Note: the PDK is modified. The flow below ran on IHP SG13G2 with a modified .lib file, in which the cells' delays, pin capacitances and power were randomly rescaled. The results are therefore not those of the original IHP SG13G2. The other PDK files (.lef, .gds, wire RC) are unchanged.

==> config.mk <==
export PLATFORM = ihp-sg13g2
export DESIGN_NAME = gray_track
export DESIGN_NICKNAME = d
export VERILOG_FILES = /design/src/rtl/gray_track.sv
export SDC_FILE = /design/constraint.sdc
export NUM_CORES = 1
export LEC_CHECK = 0
export BUFFER_PORTS_ARGS = -buffer_cell sg13g2_buf_4
export CELL_PAD_IN_SITES_DETAIL_PLACEMENT = 1
export CELL_PAD_IN_SITES_GLOBAL_PLACEMENT = 1
export CORE_MARGIN = 20
export CORE_UTILIZATION = 45
export CTS_CLUSTER_DIAMETER = 60
export CTS_CLUSTER_SIZE = 7
export DETAILED_ROUTE_END_ITERATION = 8
export LIB_FILES = /design/modified/sg13g2_stdcell_typ_1p20V_25C.lib
export PLACE_DENSITY = 0.83
export SLEW_MARGIN = 20
export SYNTH_ARGS = -nofsm -noshare
export SYNTH_HDL_FRONTEND = slang
export SYNTH_SLANG_ARGS = --single-unit
==> constraint.sdc <==
create_clock -name clk -period 1.9 [get_ports clk]
set_input_delay 0.095 -clock clk [delete_from_list [all_inputs] [get_ports clk]]
set_output_delay 0.095 -clock clk [all_outputs]
set_load 0.005 [all_outputs]
==> src/rtl/gray_track.sv <==
// Registers a Gray-coded sample stream, decodes it to binary and tracks unit steps.
// Each accepted sample is classified as up, down, hold or illegal jump against the previous one.
module gray_track #(
  parameter int W     = 4,
  parameter int POS_W = 16,
  parameter int ERR_W = 8
) (
  input  logic             clk,
  input  logic             rst,
  input  logic [W-1:0]     gray_in,
  input  logic             in_valid,
  input  logic             clear,
  output logic [W-1:0]     bin_out,
  output logic             out_valid,
  output logic             step_up,
  output logic             step_dn,
  output logic             err,
  output logic             primed,
  output logic [POS_W-1:0] position,
  output logic [ERR_W-1:0] err_count
);

  typedef enum logic {UNPRIMED = 1'b0, TRACK = 1'b1} state_t;

  state_t             state_q, state_d;
  logic [W-1:0]       bin_q, bin_d;
  logic               out_valid_q, out_valid_d;
  logic               step_up_q, step_up_d;
  logic               step_dn_q, step_dn_d;
  logic               err_q, err_d;
  logic [POS_W-1:0]   pos_q, pos_d;
  logic [ERR_W-1:0]   err_cnt_q, err_cnt_d;

  logic [W-1:0]       dec;
  logic [W-1:0]       delta;

  assign dec[W-1] = gray_in[W-1];
  genvar gi;
  generate
    for (gi = W - 2; gi >= 0; gi--) begin : g_decode
      assign dec[gi] = dec[gi+1] ^ gray_in[gi];
    end
  endgenerate

  // bin_q doubles as the previous-sample reference for the delta check.
  assign delta = dec - bin_q;

  always_comb begin
    state_d     = state_q;
    bin_d       = bin_q;
    out_valid_d = 1'b0;
    step_up_d   = 1'b0;
    step_dn_d   = 1'b0;
    err_d       = 1'b0;
    pos_d       = pos_q;
    err_cnt_d   = err_cnt_q;

    if (in_valid) begin
      bin_d       = dec;
      out_valid_d = 1'b1;
      if (state_q == TRACK) begin
        step_up_d = (delta == W'(1));
        step_dn_d = (delta == {W{1'b1}});
        err_d     = (delta != '0) && (delta != W'(1)) && (delta != {W{1'b1}});
      end
      state_d = TRACK;
    end

    // Clear takes priority over any step/error counted in the same cycle.
    if (clear) begin
      pos_d     = '0;
      err_cnt_d = '0;
    end else begin
      if (step_up_d)
        pos_d = pos_q + POS_W'(1);
      else if (step_dn_d)
        pos_d = pos_q - POS_W'(1);
      if (err_d && (err_cnt_q != {ERR_W{1'b1}}))
        err_cnt_d = err_cnt_q + ERR_W'(1);
    end
  end

  always_ff @(posedge clk) begin
    if (rst) begin
      state_q     <= UNPRIMED;
      bin_q       <= '0;
      out_valid_q <= 1'b0;
      step_up_q   <= 1'b0;
      step_dn_q   <= 1'b0;
      err_q       <= 1'b0;
      pos_q       <= '0;
      err_cnt_q   <= '0;
    end else begin
      state_q     <= state_d;
      bin_q       <= bin_d;
      out_valid_q <= out_valid_d;
      step_up_q   <= step_up_d;
      step_dn_q   <= step_dn_d;
      err_q       <= err_d;
      pos_q       <= pos_d;
      err_cnt_q   <= err_cnt_d;
    end
  end

  assign bin_out   = bin_q;
  assign out_valid = out_valid_q;
  assign step_up   = step_up_q;
  assign step_dn   = step_dn_q;
  assign err       = err_q;
  assign primed    = (state_q == TRACK);
  assign position  = pos_q;
  assign err_count = err_cnt_q;

endmodule

==> ihp-sg13g2_excerpts/config.mk <==
# Excerpt of ihp-sg13g2/config.mk
# The design's config.mk overrides what is set with ?=.
export DONT_USE_CELLS += \
sg13g2_lgcp_1 \
sg13g2_sighold \
sg13g2_slgcp_1 \
sg13g2_dfrbp_2
export CORE_MARGIN ?= 17.5
export PLACE_DENSITY ?= 0.65
export MIN_ROUTING_LAYER    ?= Metal2
export MAX_ROUTING_LAYER    ?= Metal5
==> ihp-sg13g2_excerpts/tech.lef <==
# Excerpt of ihp-sg13g2/lef/sg13g2_tech.lef
LAYER Metal2
  TYPE ROUTING ;
  DIRECTION VERTICAL ;
  PITCH 0.48 ;
  WIDTH 0.20 ;
END Metal2
LAYER Metal3
  TYPE ROUTING ;
  DIRECTION HORIZONTAL ;
  PITCH 0.42 ;
  WIDTH 0.20 ;
END Metal3
LAYER Metal4
  TYPE ROUTING ;
  DIRECTION VERTICAL ;
  PITCH 0.48 ;
  WIDTH 0.20 ;
END Metal4
LAYER Metal5
  TYPE ROUTING ;
  DIRECTION HORIZONTAL ;
  PITCH 0.42 ;
  WIDTH 0.20 ;
END Metal5
# Excerpt of ihp-sg13g2/lef/sg13g2_stdcell.lef
SITE CoreSite
  CLASS CORE ;
  SIZE 0.48 BY 3.78 ;
END CoreSite
==> ihp-sg13g2_excerpts/setRC.tcl <==
# Excerpt of ihp-sg13g2/setRC.tcl
# kohm/um and pF/um, for estimates until the routed wires are extracted.
set_layer_rc -layer Metal2 -resistance 2.53519E-03 -capacitance 1.69121E-04
set_layer_rc -layer Metal3 -resistance 1.54329E-03 -capacitance 1.82832E-04
set_layer_rc -layer Metal4 -resistance 6.31424E-04 -capacitance 1.66454E-04
set_layer_rc -layer Metal5 -resistance 6.84051E-04 -capacitance 8.57431E-05
set_wire_rc -signal -resistance 2.07259E-03 -capacitance 1.73072E-04
set_wire_rc -clock -resistance 2.48603E-03 -capacitance 1.44812E-04
==> ihp-sg13g2_excerpts/modified/cells.lib <==
/* modified .lib (not the original values) */
/* An excerpt, not the whole library; the values are the modified ones that the flow read. Cells:
   for some kinds of gate, the type with the most total area after synthesis (run 1). It also covers
   part of the worst setup path after synthesis (run 1). Delay tables are given for some arcs of
   that path, cut to the rows and columns near its slews and loads. Of an arc's conditions, only
   those that set its delay on the path are kept. The other tables are samples, cut to their first
   index points. Other cells, attributes and tables are omitted. */
/* /design/modified/sg13g2_stdcell_typ_1p20V_25C.lib (modified) */
library (sg13g2_stdcell_typ_1p20V_25C) {
  delay_model : table_lookup;
  capacitive_load_unit (1,pf);
  leakage_power_unit : "1pW";
  time_unit : "1ns";
  voltage_unit : "1V";
  nom_voltage : 1.2;
  power_lut_template (POWER_7x7ds1) {
    variable_1 : input_transition_time;
    variable_2 : total_output_net_capacitance;
  }
  lu_table_template (TIMING_DELAY_7x7ds1) {
    variable_1 : input_net_transition;
    variable_2 : total_output_net_capacitance;
  }
  power_lut_template (passive_POWER_7x1ds1) {
    variable_1 : input_transition_time;
  }
  cell (sg13g2_a21o_1) {
    area : 12.7008;
    cell_leakage_power : 155.13;
    pin (X) {
      direction : "output";
      function : "((A1*A2)+B1)";
    }
    pin (A1) {
      direction : "input";
      capacitance : 0.00211971;
    }
    pin (A2) {
      direction : "input";
      capacitance : 0.00218973;
    }
    pin (B1) {
      direction : "input";
      capacitance : 0.00205267;
    }
  }
  cell (sg13g2_a22oi_1) {
    area : 10.8486;
    pin (Y) {
      direction : "output";
      function : "!((A1*A2)+(B1*B2))";
      timing () {
        related_pin : "A2";
        timing_sense : negative_unate;
        timing_type : combinational;
        when : "(A1 * B1)";
        cell_rise (TIMING_DELAY_7x7ds1) {
          index_1 ("0.0186, 0.0966, 0.174");
          index_2 ("0.001, 0.0234");
          values ( \
            "0.0773532, 0.242134", \
            "0.115211, 0.284698", \
            "0.13891, 0.320428" \
          );
        }
      }
    }
    pin (A1) {
      direction : "input";
      capacitance : 0.00242082;
    }
    pin (A2) {
      direction : "input";
      capacitance : 0.00241464;
    }
    pin (B1) {
      direction : "input";
      capacitance : 0.00236954;
    }
    pin (B2) {
      direction : "input";
      capacitance : 0.002352;
    }
  }
  cell (sg13g2_and2_1) {
    area : 9.072;
    cell_leakage_power : 283.477;
    pin (X) {
      direction : "output";
      function : "(A*B)";
      timing () {
        related_pin : "A";
        timing_sense : positive_unate;
        timing_type : combinational;
        cell_rise (TIMING_DELAY_7x7ds1) {
          index_1 ("0.0186, 0.0966, 0.174");
          index_2 ("0.001, 0.0234");
          values ( \
            "0.0570158, 0.116171", \
            "0.084699, 0.144691", \
            "0.102865, 0.163568" \
          );
        }
      }
      internal_power () {
        related_pin : "B";
        rise_power (POWER_7x7ds1) {
          index_1 ("0.0186, 0.0966");
          index_2 ("0.001, 0.0234");
          values ( \
            "0.00731058, 0.00768711", \
            "0.00707993, 0.00741699" \
          );
        }
      }
    }
    pin (A) {
      direction : "input";
      capacitance : 0.00177979;
    }
    pin (B) {
      direction : "input";
      capacitance : 0.00177528;
    }
  }
  cell (sg13g2_buf_1) {
    area : 7.2576;
    cell_leakage_power : 155.547;
    pin (X) {
      direction : "output";
      function : "A";
    }
    pin (A) {
      direction : "input";
      capacitance : 0.00181071;
    }
  }
  cell (sg13g2_buf_2) {
    area : 9.072;
    pin (X) {
      direction : "output";
      function : "A";
      timing () {
        related_pin : "A";
        timing_sense : positive_unate;
        timing_type : combinational;
        cell_rise (TIMING_DELAY_7x7ds1) {
          index_1 ("0.0186, 0.0966");
          index_2 ("0.001, 0.0468");
          values ( \
            "0.0437333, 0.0984376", \
            "0.0729366, 0.128484" \
          );
        }
      }
    }
    pin (A) {
      direction : "input";
      capacitance : 0.00209541;
    }
  }
  cell (sg13g2_dfrbpq_1) {
    area : 48.9888;
    cell_leakage_power : 1046.56;
    pin (Q) {
      direction : "output";
      function : "IQ";
      timing () {
        related_pin : "CLK";
        timing_sense : non_unate;
        timing_type : rising_edge;
        cell_rise (TIMING_DELAY_7x7ds1) {
          index_1 ("0.0186, 0.0966");
          index_2 ("0.001, 0.0234");
          values ( \
            "0.181322, 0.257005", \
            "0.224904, 0.301254" \
          );
        }
      }
    }
    pin (CLK) {
      direction : "input";
      capacitance : 0.00188338;
      internal_power () {
        rise_power (passive_POWER_7x1ds1) {
          index_1 ("0.0186, 0.0966");
          values ( \
            "0.010384, 0.0100209" \
          );
        }
      }
    }
    pin (D) {
      direction : "input";
      capacitance : 0.000965342;
    }
    pin (RESET_B) {
      direction : "input";
      capacitance : 0.00345893;
    }
    ff (IQ,IQN) {
      clear : "RESET_B'";
      clocked_on : "CLK";
      next_state : "D";
    }
  }
  cell (sg13g2_inv_1) {
    area : 5.4432;
    cell_leakage_power : 97.0249;
    pin (Y) {
      direction : "output";
      function : "!(A)";
      timing () {
        related_pin : "A";
        timing_sense : negative_unate;
        timing_type : combinational;
        cell_rise (TIMING_DELAY_7x7ds1) {
          index_1 ("0.0186, 0.0966");
          index_2 ("0.001, 0.0234, 0.039");
          values ( \
            "0.0236494, 0.0976314, 0.147358", \
            "0.0458084, 0.146486, 0.198193" \
          );
        }
      }
    }
    pin (A) {
      direction : "input";
      capacitance : 0.0029248;
    }
  }
  cell (sg13g2_mux2_1) {
    area : 18.144;
    cell_leakage_power : 477.898;
    pin (X) {
      direction : "output";
      function : "(!S*A0)+(S*A1)";
      timing () {
        related_pin : "S";
        timing_sense : negative_unate;
        timing_type : combinational;
        when : "(A0 * !A1)";
        cell_fall (TIMING_DELAY_7x7ds1) {
          index_1 ("0.0186, 0.0966");
          index_2 ("0.001, 0.0234, 0.039");
          values ( \
            "0.176031, 0.259949, 0.30583", \
            "0.21843, 0.302256, 0.348292" \
          );
        }
      }
      internal_power () {
        related_pin : "S";
        rise_power (POWER_7x7ds1) {
          index_1 ("0.0186, 0.0966, 0.174");
          index_2 ("0.001, 0.0234");
          values ( \
            "0.00490146, 0.00510698", \
            "0.00485213, 0.00504723", \
            "0.00483528, 0.00499215" \
          );
        }
      }
    }
    pin (A0) {
      direction : "input";
      capacitance : 0.0020298;
    }
    pin (A1) {
      direction : "input";
      capacitance : 0.00210577;
    }
    pin (S) {
      direction : "input";
      capacitance : 0.00368673;
    }
  }
  cell (sg13g2_nand3_1) {
    area : 9.072;
    cell_leakage_power : 125.546;
    pin (Y) {
      direction : "output";
      function : "!(A*B*C)";
      timing () {
        related_pin : "A";
        timing_sense : negative_unate;
        timing_type : combinational;
        cell_rise (TIMING_DELAY_7x7ds1) {
          index_1 ("0.0186, 0.0966");
          index_2 ("0.001, 0.0234, 0.039");
          values ( \
            "0.0181892, 0.0634649, 0.0941645", \
            "0.0349989, 0.0939813, 0.125668" \
          );
        }
      }
    }
    pin (A) {
      direction : "input";
      capacitance : 0.00236141;
    }
    pin (B) {
      direction : "input";
      capacitance : 0.00246778;
    }
    pin (C) {
      direction : "input";
      capacitance : 0.00244292;
    }
  }
  cell (sg13g2_nor2_1) {
    area : 7.2576;
    cell_leakage_power : 98.679;
    pin (Y) {
      direction : "output";
      function : "!(A+B)";
    }
    pin (A) {
      direction : "input";
      capacitance : 0.00291905;
    }
    pin (B) {
      direction : "input";
      capacitance : 0.0028023;
    }
  }
  cell (sg13g2_nor2b_1) {
    area : 9.072;
    pin (Y) {
      direction : "output";
      function : "!(A+!B_N)";
      timing () {
        related_pin : "B_N";
        timing_sense : positive_unate;
        timing_type : combinational;
        cell_rise (TIMING_DELAY_7x7ds1) {
          index_1 ("0.0186, 0.0966, 0.174");
          index_2 ("0.001, 0.0234");
          values ( \
            "0.0884254, 0.249935", \
            "0.129678, 0.291492", \
            "0.156196, 0.318233" \
          );
        }
      }
    }
    pin (A) {
      direction : "input";
      capacitance : 0.00280654;
    }
    pin (B_N) {
      direction : "input";
      capacitance : 0.00217529;
    }
  }
  cell (sg13g2_o21ai_1) {
    area : 9.072;
    cell_leakage_power : 127.906;
    pin (Y) {
      direction : "output";
      function : "!((A1+A2)*B1)";
      timing () {
        related_pin : "A2";
        timing_sense : negative_unate;
        timing_type : combinational;
        cell_rise (TIMING_DELAY_7x7ds1) {
          index_1 ("0.0186, 0.0966");
          index_2 ("0.001, 0.0234");
          values ( \
            "0.0491264, 0.181746", \
            "0.0738338, 0.211673" \
          );
        }
      }
    }
    pin (A1) {
      direction : "input";
      capacitance : 0.00300068;
    }
    pin (A2) {
      direction : "input";
      capacitance : 0.00297313;
    }
    pin (B1) {
      direction : "input";
      capacitance : 0.00285657;
    }
  }
  cell (sg13g2_or3_1) {
    area : 12.7008;
    cell_leakage_power : 117.046;
    pin (X) {
      direction : "output";
      function : "(A+B+C)";
      timing () {
        related_pin : "A";
        timing_sense : positive_unate;
        timing_type : combinational;
        cell_rise (TIMING_DELAY_7x7ds1) {
          index_1 ("0.0186, 0.0966, 0.174");
          index_2 ("0.001, 0.0234");
          values ( \
            "0.050354, 0.103114", \
            "0.0822448, 0.135312", \
            "0.103926, 0.157845" \
          );
        }
      }
    }
    pin (A) {
      direction : "input";
      capacitance : 0.00179002;
    }
    pin (B) {
      direction : "input";
      capacitance : 0.00174406;
    }
    pin (C) {
      direction : "input";
      capacitance : 0.00165813;
    }
  }
  cell (sg13g2_tiehi) {
    area : 7.2576;
    cell_leakage_power : 55.7435;
    pin (L_HI) {
      direction : "output";
      function : "1";
    }
  }
  cell (sg13g2_xnor2_1) {
    area : 14.5152;
    cell_leakage_power : 239.563;
    pin (Y) {
      direction : "output";
      function : "!(A^B)";
      timing () {
        related_pin : "A";
        timing_sense : non_unate;
        timing_type : combinational;
        cell_rise (TIMING_DELAY_7x7ds1) {
          index_1 ("0.0186, 0.0966");
          index_2 ("0.001, 0.0234");
          values ( \
            "0.0587478, 0.201328", \
            "0.0884928, 0.23607" \
          );
        }
      }
    }
    pin (A) {
      direction : "input";
      capacitance : 0.00382282;
    }
    pin (B) {
      direction : "input";
      capacitance : 0.00346005;
    }
  }
}
The following results are with the modified .lib, not the original.
# Word level (Yosys, flattened, before mapping)
# Index checks and enable logic that the tools add are counted.
word_totals:
  ff_bits: 33
  elab_cells: 35
  memories: 0
  ramBits: 0
  inputBits: 8
  romBits: 0
  output_inout_bits: 33
  latchBits: 0
op_classes:
  mux: 9
  n_addsub: 4
  n_div: 0
  shift: 0
  mul: 0
  n_reduce_logical: 6
  n_eq_ne: 5
  n_lt_le_gt_ge: 0
  bitwise: 3
op_table:
  columns: ["op", "n"]
  rows:
  - ["16-bit 2-to-1 mux", 2]
  - ["16-bit by 1-bit adder with 16-bit output (second input constant)", 1]
  - ["16-bit by 1-bit subtractor with 16-bit output (second input constant)", 1]
  - ["8-bit by 1-bit adder with 8-bit output (second input constant)", 1]
  - ["8-bit inequality test (second input constant)", 1]
  - ["1-bit 2-to-1 mux", 7]
  - ["4-bit by 1-bit == test with 1-bit output (second input constant)", 1]
  - ["4-bit == test (second input constant)", 1]
  - ["4-bit by 1-bit inequality test with 1-bit output (second input constant)", 1]
  - ["4-bit inequality test (second input constant)", 1]
  - ["4-bit nonzero test", 1]
  - ["4-bit subtractor", 1]
  - ["1-bit logical AND", 3]
  - ["1-bit XOR", 3]
  - ["2-bit nonzero test", 1]
  - ["2-bit OR reduction", 1]

# Logic depth before layout (Yosys ltp)
# Gate-level depths: netlist (run 1).
depth:
  depth_word: 10
  depth_mapped: 11

# Worst setup path before layout (run 1)
# OpenSTA, ideal clock, no wires.
synth_timing:
  kind: "reg2reg"
  startpoint: "register bin_q[0] (netlist: bin_out[0])"
  endpoint: "register pos_q[10] (netlist: position[10])"
  path_stages_with_launch: 10
  setup_time_ns: 0.144
  synth_period_minus_slack_ns: 1.704
  required_ns: 1.756
  path_slack_ns: 0.196
  arrival_time_ns: 1.560
  cell_sequence: "dfrbpq_1 -> buf_2 -> nor2b_1 -> nor2_1 -> o21ai_1 -> nor2b_1 -> nor2b_1 -> nor4_1 -> a22oi_1 -> mux2_1"
synth_via:
  elab_chain_len: 5
synth_rtl:
  columns: ["element", "line", "text"]
  rows:
  - ["from (decl)", "26", "logic [W-1:0] bin_q, bin_d;"]
  - ["from (signal assigned)", "95", "bin_q <= bin_d;"]
  - ["4-bit subtractor *", "46", "assign delta = dec - bin_q;"]
  - ["4-bit by 1-bit == test with 1-bit output or 4-bit == test (tied branches)", "62, 63", null]
  - ["1-bit 2-to-1 mux", "61", "if (state_q == TRACK) begin"]
  - ["1-bit 2-to-1 mux", "58", "if (in_valid) begin"]
  - ["16-bit 2-to-1 mux or 2-bit nonzero test (tied branches)", null, null]
  - ["to (signal assigned)", "100", "pos_q <= pos_d;"]
  - ["to (decl)", "31", "logic [POS_W-1:0] pos_q, pos_d;"]
# Every way passes the cells marked *; elsewhere a longest branch is shown, timed or not.
# A chain may end at the register's enable or synchronous reset.

# Final worst setup path (run 1)
layout_timing:
  startpoint: "register bin_q[1] (netlist: bin_out[1])"
  endpoint: "register err_cnt_q[3] (netlist: err_count[3])"
layout_via:
  elab_chain_len: 7
layout_rtl:
  columns: ["element", "line", "text"]
  rows:
  - ["4-bit subtractor *", "46", null]
  - ["4-bit by 1-bit inequality test with 1-bit output or 4-bit nonzero test (tied branches)", "64", "err_d = (delta != '0) && (delta != W'(1)) && (delta != {W{1'b1}});"]
  - ["1-bit logical AND", "64", null]
  - ["1-bit logical AND *", "64", null]
  - ["1-bit 2-to-1 mux *", "61", null]
  - ["1-bit 2-to-1 mux *", "58", null]
  - ["1-bit logical AND *", "78", "if (err_d && (err_cnt_q != {ERR_W{1'b1}}))"]
  - ["to (signal assigned)", "101", "err_cnt_q <= err_cnt_d;"]
  - ["to (decl)", "32", "logic [ERR_W-1:0] err_cnt_q, err_cnt_d;"]
# Marked as above.

# Cells and area after synthesis (run 1), for the excerpt's cell types
synth_cells_by_type:
  columns: ["lib_cell", "n", "area_um2"]
  rows:
  - ["dfrbpq_1", 33, 1616.6]
  - ["mux2_1", 14, 254.0]
  - ["and2_1", 26, 235.9]
  - ["nor2_1", 29, 210.5]
  - ["a21o_1", 16, 203.2]
  - ["nand3_1", 19, 172.4]
  - ["buf_1", 22, 159.7]
  - ["o21ai_1", 14, 127.0]
  - ["inv_1", 16, 87.1]
  - ["a22oi_1", 8, 86.8]
  - ["or3_1", 6, 76.2]
  - ["nor2b_1", 8, 72.6]
  - ["xnor2_1", 5, 72.6]
  - ["buf_2", 1, 9.1]
  - ["tiehi", 1, 7.3]
  - ["other types (14)", 105, 1141.3]
  - ["total", 323, 4532.1]

# Worst setup path after synthesis (run 1), arc by arc
# OpenSTA, ideal clock, no wires.
synth_launch:
  kind: "reg2reg"
  launch_clk_at_ns: 0.0000
synth_path_arcs:
  columns: ["lib_cell", "pins", "edges", "input_transition_ns", "output_load_pF", "arc_delay_ns"]
  rows:
  - ["dfrbpq_1", "CLK to Q", "rise to rise", 0.0000, 0.0071, 0.1916]
  - ["buf_2", "A to X", "rise to rise", 0.0472, 0.0251, 0.0834]
  - ["nor2b_1", "B_N to Y", "rise to rise", 0.0488, 0.0132, 0.1927]
  - ["nor2_1", "B to Y", "rise to fall", 0.1552, 0.0028, 0.0730]
  - ["o21ai_1", "A2 to Y", "fall to rise", 0.0504, 0.0022, 0.0664]
  - ["nor2b_1", "B_N to Y", "rise to rise", 0.0567, 0.0117, 0.1855]
  - ["nor2b_1", "B_N to Y", "rise to rise", 0.1470, 0.0230, 0.3059]
  - ["nor4_1", "C to Y", "rise to fall", 0.2574, 0.0024, 0.1167]
  - ["a22oi_1", "A2 to Y", "fall to rise", 0.0789, 0.0037, 0.1271]
  - ["mux2_1", "S to X", "rise to fall", 0.0964, 0.0010, 0.2182]
synth_capture:
  arrival_time_ns: 1.5605
  required_ns: 1.7560
  path_slack_ns: 0.1955

The following results are with the modified .lib, not the original.
==> impl_metrics.ini, run 1 <==
[floorplanning]
row_count = 25
die_x_um = 140
taps = 0
pin_count = 41
start_util_pct = 48.0
core-area_um2 = 9430
die_area_um2 = 19700
die_h_um = 140

[place]
post-place-ws_ps = 1.34
hpwl_um = 8340
gp_congestion = 0.497
port_buffers = 40
placed_cell_area_um2 = 5400

[layout]
drive_gt1_share_pct = 17.6
num_antenna_cells = 0
fin_area_um2 = 5740
fin_nets = 429
syn_to_final_growth_pct = 26.5

[clocking]
cts_made_buffers = 9
cts_buffer_depth = 2
clkSinkCount = 33
insertion_delay_ps = 160
cts_root_buffer = buf_4
cts_tree = built
cts_max_level = 3
clk_pin_slew_worst_paths_ps = 30

[job]
maxCapViolCount = 0

[timing]
max_freq_ghz = 0.542
tns_ps = 0
tightest_slew_ps = 270
drv_fanout = 0
hold_viol = 0
fin_ws_ps = 55.8
relSlewSlack_pct = 89.2
setup_violations = 0
slew_viol_final = 0
period_minus_slack_ps = 1840
period_share_pct = 97.1
fin_worst_skew_ps = 2.94

[global_routing]
grtUsageTotal_pct = 7.68
antenna_found_initial = 0
grt_pass1_vias = 2717
grt_start_max_net_pins = 9
grt_pass1_wl_um = 17300
overflow = 0

[pwr]
power.density_nw_per_um2 = 247
p_leak_nw = 250
ir_drop_mv = 5.08

[setup_path]
cp.required_ps = 1920
r2r_end = err_count[3]
crit_family = compound AO/OA/AOI/OAI gates
slowest_stage = dfrbpq_2
crit_path_max_fanout = 7
crit_path_start = bin_out[1]
critPathMaxStageDelay_ps = 240
cp_cell_sequence = buf_1 > mux2_1 > a22oi_1 > a21o_1 > nand3_1 > and2_1 > a221oi_1 > buf_2 > buf_1 > buf_2 > a21o_1 > a21oi_1
r2r_start = bin_out[1]
reg2reg_depth = 12
crit_path_end_kind = flop
start_kind = flop
r2r_slack_ps = 60
worstPathArrival_ps = 1860
critPathKind = flop to flop
worst-path-buf-inv = 4

[logic_synthesis]
syn_area_um2 = 4530
synth_seq_area_share_pct = 35.7
synthFlopType = dfrbpq_1
yosysWarnings = 1
avgSynthCellArea_um2 = 14.0
syn_inst = 323
synth_cell_types = 29
synth-seq-cells = 33

[drt]
vias = 2612
routed_wl_um = 10800
post_drt_wl_per_cell_um = 25.3
drtIter0Drc = 174
ant_nets = 0
route.detailed.drc = 0
drt-pass1-iter-count = 4
vias_per_cell = 6.13

[hold_path]
hold_depth = 2
hp-start = rst
hold_end = step_dn
min_path_type = input port to flop

[status]
status = finished clean
-- timing repair --
action,4_1_cts,5_1_grt
endpoints found under the setup margin,1,22
gates resized for setup,0,19
hold buffers,0,0
setup buffers,1,6
pin swaps,0,6
-- logic make-up after synthesis --
kind of cell | synth area share (%)
muxes | 6.05
buffers and inverters | 5.64
xor gates and xnor gates | 2.24
DFF | 35.7
other | 0.160
and+or+nand+nor | 34.4
AOI/OAI and AO/OA | 15.8
-- worst max-delay path by stage --
stage / cells after the start / slack, ps / end
3_3_place_gp: 10 / 50 / position[8]
2_1_floorplan: 9 / 200 / position[10]
4_1_cts: 10 / 2 / position[8]
5_1_grt: 12 / -60 / err_count[1]
3_5_place_dp: 12 / 1 / err_count[6]
6_report: 12 / 60 / err_count[3]
-- synth_stat cells (all sizes together) (7+ instances only) --
library cell	count	area, um2
a21o	16	203
a21oi	17	154
a221oi	10	145
and3	11	140
nand2	15	109
nor3	7	63.5
dfrbpq	33	1620
mux2	15	274
nand3	19	172
o21ai	14	127
nand4	11	120
inv	16	87.1
nor4	10	120
and2	26	236
nor2	29	210
a22oi	8	86.8
nor2b	8	72.6
buf	23	169
-- layout by cell type, fill, tap and decap left out, drive strengths merged, types with 10 or more instances in the layout --
cell     n
a221oi  10
buf     94
inv     16
nand4   11
nand2   15
o21ai   14
tiehi   33
mux2    15
nor2    29
and3    11
a21oi   17
dfrbpq  33
and2    26
nand3   19
a21o    16
nor4    10
-- per-stage QoR --
stage	power, mW	hold slack (ps)	util, %	cells
after floorplan	1.02	275	-	355
after global routing	1.48	58.7	60.8	426
after global placement	1.08	229	57.3	403
after detailed placement	1.09	231	57.3	403
after CTS	1.41	60.8	59.4	420
final	1.42	64.5	60.8	426
-- report_power, final --
group	internal, mW	switching (mW)
Clock	0.168	0.153
Sequential	0.901	0.0108
Combinational	0.0671	0.119
Total	1.14	0.282
-- flip-flops by register name, summed over array words and instances (netlist names) --
name,flops
position,16
err,1
bin_out,4
err_count,8
out_valid,1
step_up,1
step_dn,1
primed,1
-- metal layers --
metal / part of all wire, % / track usage (%) / vias to the layer above / routed length, um
Metal1: - / - / 1353 / -
Metal2: 56 / 20.8 / 1193 / 6080
Metal3: 40 / 11.1 / 66 / 4350
Metal4: 3.2 / 0.143 / 0 / 346
Metal5: 0 / 0 / - / 0
-- layout make-up --
class	instances	area, um2
multi-input combinational	250	2690
fill	680	3700
timing repair buffer	78	896
clock buffer	16	194
inverter	16	90.7
tie	33	240
sequential	33	1620
Note: power is estimated with default switching activity, not from simulation.
==> inputs of run 2 (changes only) <==
--- a/config.mk
+++ b/config.mk
@@ -9,12 +9,13 @@
 export CELL_PAD_IN_SITES_DETAIL_PLACEMENT = 1
 export CELL_PAD_IN_SITES_GLOBAL_PLACEMENT = 1
 export CORE_MARGIN = 20
-export CORE_UTILIZATION = 45
+export CORE_UTILIZATION = 46
+export CTS_BUF_LIST = sg13g2_buf_8
 export CTS_CLUSTER_DIAMETER = 60
 export CTS_CLUSTER_SIZE = 7
 export DETAILED_ROUTE_END_ITERATION = 8
 export LIB_FILES = /design/modified/sg13g2_stdcell_typ_1p20V_25C.lib
-export PLACE_DENSITY = 0.83
+export PLACE_DENSITY = 0.84
 export SLEW_MARGIN = 20
 export SYNTH_ARGS = -nofsm -noshare
 export SYNTH_HDL_FRONTEND = slang
The following results are with the modified .lib, not the original.
==> run 2 against run 1 <==
Against the previous run: critical path depth stayed put; sequential power about the same; first-iteration DRC count up 5.2%; fmax up 1.9%; routed wire length rose by 5.3%; core utilization increased by 0.76 points; register-to-register slack improved by 30 ps; critical path type unchanged.
==> impl_metrics.ini, run 2 (synthesized netlist as in run 1, its figures left out) <==
[status]
status = finished clean

[pwr]
power.density_nw_per_um2 = 267
ir_drop_mv = 2.15
p_total_mw = 1.54
p_leak_nw = 246

[floorplanning]
die_h_um = 139
start_util_pct = 48.5
die_area_um2 = 19400
core-area_um2 = 9340
die_x_um = 139
pin_count = 41
row_count = 25
taps = 0

[clocking]
cts_max_level = 3
clkSinkCount = 33
cts_made_buffers = 9
insertion_delay_ps = 120
clk_pin_slew_worst_paths_ps = 20
cts_tree = built
cts_root_buffer = buf_8
cts_buffer_depth = 2

[drt]
vias = 2690
drt-pass1-iter-count = 4
vias_per_cell = 6.31
wirelength_metal2_um = 6260
ant_nets = 0
route.detailed.drc = 0
drtIter0Drc = 183
dr_wl_metal4_um = 522
dr_wl_metal3_um = 4560
post_drt_wl_per_cell_um = 26.6
routed_wl_um = 11300

[timing]
fin_ws_ps = 90.0
period_minus_slack_ps = 1810
hold_viol = 0
tns_ps = 0
tightest_slew_ps = 369
max_freq_ghz = 0.552
drv_fanout = 0
slew_viol_final = 0
period_share_pct = 95.3
setup_violations = 0
relSlewSlack_pct = 85.3
fin_hold_ws_ps = 103
fin_worst_skew_ps = 3.27

[layout]
final_cell_mix = buf_4, tiehi, dfrbpq_1
drive_gt1_share_pct = 15.7
largest_reg_flops = 16
syn_to_final_growth_pct = 26.9
layout_commonest_cell = buf_4
num_antenna_cells = 0
fin_nets = 429

[setup_path]
cp.required_ps = 1880
worstPathArrival_ps = 1790
critPathKind = flop to flop
start_kind = flop
crit_path_max_fanout = 8
reg2reg_depth = 12
crit_path_end_kind = flop

[hold_path]
hold_depth = 2
min_path_type = input port to flop

[global_routing]
grt_pass1_vias = 2797
antenna_found_initial = 0
grtUsageTotal_pct = 8.00
grt_pass1_wl_um = 17700
overflow = 0
grt_start_max_net_pins = 9

[job]
maxCapViolCount = 0

[place]
hpwl_um = 8580
gp_congestion = 0.491
port_buffers = 40
post-place-ws_ps = -17.2
run 2: repair_timing:
action                                  4_1_cts  5_1_grt
hold buffers                                  0        0
pin swaps                                     2        5
setup buffers                                 2        7
resized for setup                             0       13
endpoints found under the setup margin        3       21
run 2: per-stage QoR:
step | cells | util, % | cell area, um2
final | 426 | 61.6 | 5750
after detailed placement | 401 | 57.7 | 5390
after floorplan | 355 | - | 4760
after global routing | 426 | 61.6 | 5750
after CTS | 419 | 60.5 | 5650
after global placement | 401 | 57.7 | 5390
run 2: worst paths after layout:
path | from | to | slack, ps
setup / recovery | bin_out[1] | position[14] | 90
setup reg to reg | bin_out[1] | position[14] | 90
hold reg to reg | err_count[6] | err_count[7] | 380
hold / removal | rst | err | 100
run 2: where the power goes:
group / switching, mW / internal [mW] / total (mW)
Sequential: 0.0101 / 0.903 / 0.913
Combinational: 0.118 / 0.0640 / 0.182
Clock: 0.194 / 0.249 / 0.443
run 2: final cells by class:
cell class                 instances  area [um2]
multi-input combinational        250        2670
clock buffer                       9         212
clock inverter                     7        38.1
tie                               33         240
timing repair buffer              78         876
sequential                        33        1620
fill                             665        3590
inverter                          16        90.7
run 2: critical path, cell delays in order (launching register included):
cell	delay, ps
dfrbpq_2	230
buf_2	80
and2_1	100
nand2_1	40
a21o_1	180
a221oi_1	220
buf_1	90
buf_1	50
nor2b_1	30
buf_2	100
nor4_1	190
a21oi_1	150
mux2_1	190
run 2: per-layer routing:
layer	part of all wire, %	GRT usage, %	vias to the layer above
Metal1	-	-	1353
Metal2	55	21.6	1248
Metal3	40	11.6	89
Metal4	4.6	0.0722	0
Metal5	0	0	-
==> inputs of run 3 (changes only) <==
==> constraint.sdc (replaced) <==
create_clock -name clk -period 1.9 [get_ports clk]
set_input_delay 0.095 -clock clk [delete_from_list [all_inputs] [get_ports clk]]
set_output_delay 0.095 -clock clk [all_outputs]
set_load 0.1 [all_outputs]
The following results are with the modified .lib, not the original.
==> run 3 against run 2 <==
Against the previous run: sequential share of layout area rose by 0.12 points; critical endpoint is now err_count[6]; core utilization fell by 0.19 points; worst setup slack got worse by 28 ps; sequential power barely moved.
==> impl_metrics.ini, run 3 (synthesized netlist as in run 1, its figures left out) <==
[status]
status = finished clean

[timing]
drv_fanout = 0
fin_worst_skew_ps = 4.11
slew_viol_final = 0
setup_violations = 0
rsz0062_at_grt = yes
hold_viol = 0
max_freq_ghz = 0.544
tightest_slew_ps = 304
period_share_pct = 96.8
period_minus_slack_ps = 1840
fin_hold_ws_ps = 109
relSlewSlack_pct = 87.9

[floorplanning]
row_count = 25
die_x_um = 139
die_h_um = 139
die_area_um2 = 19400
taps = 0
pin_count = 41
start_util_pct = 48.5
core-area_um2 = 9340

[pwr]
p_total_mw = 1.58
p_leak_nw = 241
ir_drop_mv = 3.03
power.density_nw_per_um2 = 275

[clocking]
cts_tree = built
clk_pin_slew_worst_paths_ps = 20
cts_made_buffers = 9
cts_root_buffer = buf_8
insertion_delay_ps = 120
cts_buffer_depth = 2
hold_buffers = 0
cts_max_level = 3
clkSinkCount = 33

[drt]
route.detailed.drc = 0
drtIter0Drc = 233
ant_nets = 0
post_drt_wl_per_cell_um = 25.4
vias = 2622
vias_per_cell = 6.14
routed_wl_um = 10800
drt-pass1-iter-count = 4

[global_routing]
overflow = 0
grtUsageTotal_pct = 7.82
grt_start_max_net_pins = 9
antenna_found_initial = 0
grt_pass1_vias = 2666
grt_pass1_wl_um = 17200

[setup_path]
crit_family = compound AO/OA/AOI/OAI gates
critPathMaxStageDelay_ps = 270
crit_path_max_fanout = 8
cp_common_cell = a221oi_1
critPathKind = flop to flop
slowest_stage = a221oi_1
worstPathArrival_ps = 1780
crit_path_end_kind = flop
cp.required_ps = 1850
worst-path-buf-inv = 5
start_kind = flop
cp_cell_sequence = buf_2 > nor2b_1 > a221oi_1 > a221oi_1 > buf_2 > buf_1 > nand2b_1 > a221oi_1 > buf_2 > buf_1 > nand3_1 > a221oi_1

[hold_path]
min_path_type = input port to flop

[layout]
largest_reg_flops = 16
fin_nets = 430
syn_to_final_growth_pct = 26.5
num_antenna_cells = 0
final_cell_mix = buf_4, buf_1, tiehi
layout_commonest_cell = buf_4
drive_gt1_share_pct = 14.3
fin_cells = 427

[place]
dp.cells = 401
port_buffers = 40
hpwl_um = 8350
gp_congestion = 0.500

[job]
maxCapViolCount = 0
==> run 3: cell types whose count changed in the layout (fill, tap and decap cells not counted), sizes merged <==
| cell | before | now |
|---|---|---|
| buf | 87 | 88 |
==> run 3: final timing paths <==
path	startpoint	end	slack [ps]	cells past startpoint
setup / recovery	bin_out[1]	err_count[6]	60	12
hold / removal	rst	err	110	2
setup reg to reg	bin_out[1]	err_count[6]	60	12
hold reg to reg	primed	primed	400	2
==> run 3: cell type report <==
type	instances	area [um2]
Clock buffer	9	212
Clock inverter	7	38.1
Fill cell	697	3610
Inverter	16	87.1
Multi-Input combinational cell	250	2660
Sequential cell	33	1620
Tie cell	33	240
Timing Repair Buffer	79	871
==> run 3: power by group <==
| part | internal (mW) | total [mW] | switching [mW] |
|---|---|---|---|
| sequential | 0.903 | 0.914 | 0.0102 |
| clock | 0.249 | 0.439 | 0.191 |
| combinational | 0.0644 | 0.224 | 0.159 |
| total | 1.22 | 1.58 | 0.360 |
==> run 3: routing by layer <==
| metal | part of all wire (%) | GRT usage, % | routed length, um |
|---|---|---|---|
| Metal2 | 56 | 21.0 | 6120 |
| Metal4 | 2.1 | 0 | 223 |
| Metal3 | 41 | 11.4 | 4490 |
| Metal5 | 0 | 0 | 0 |
==> run 3: through the flow <==
stage / area, um2 / setup TNS [ps] / util, % / setup slack (ps)
floorplan: 4770 / 0 / - / 11.7
global placement: 5400 / 0 / 57.8 / 124
detailed placement: 5400 / 0 / 57.8 / 48.8
CTS: 5650 / 0 / 60.4 / 26.6
global route: 5730 / -473 / 61.4 / -81.4
finish: 5730 / 0 / 61.4 / 61.5
==> run 3: what timing repair did <==
item	CTS	global route
setup buffers	0	10
endpoints found under the setup margin	0	13
gates resized for setup	0	3
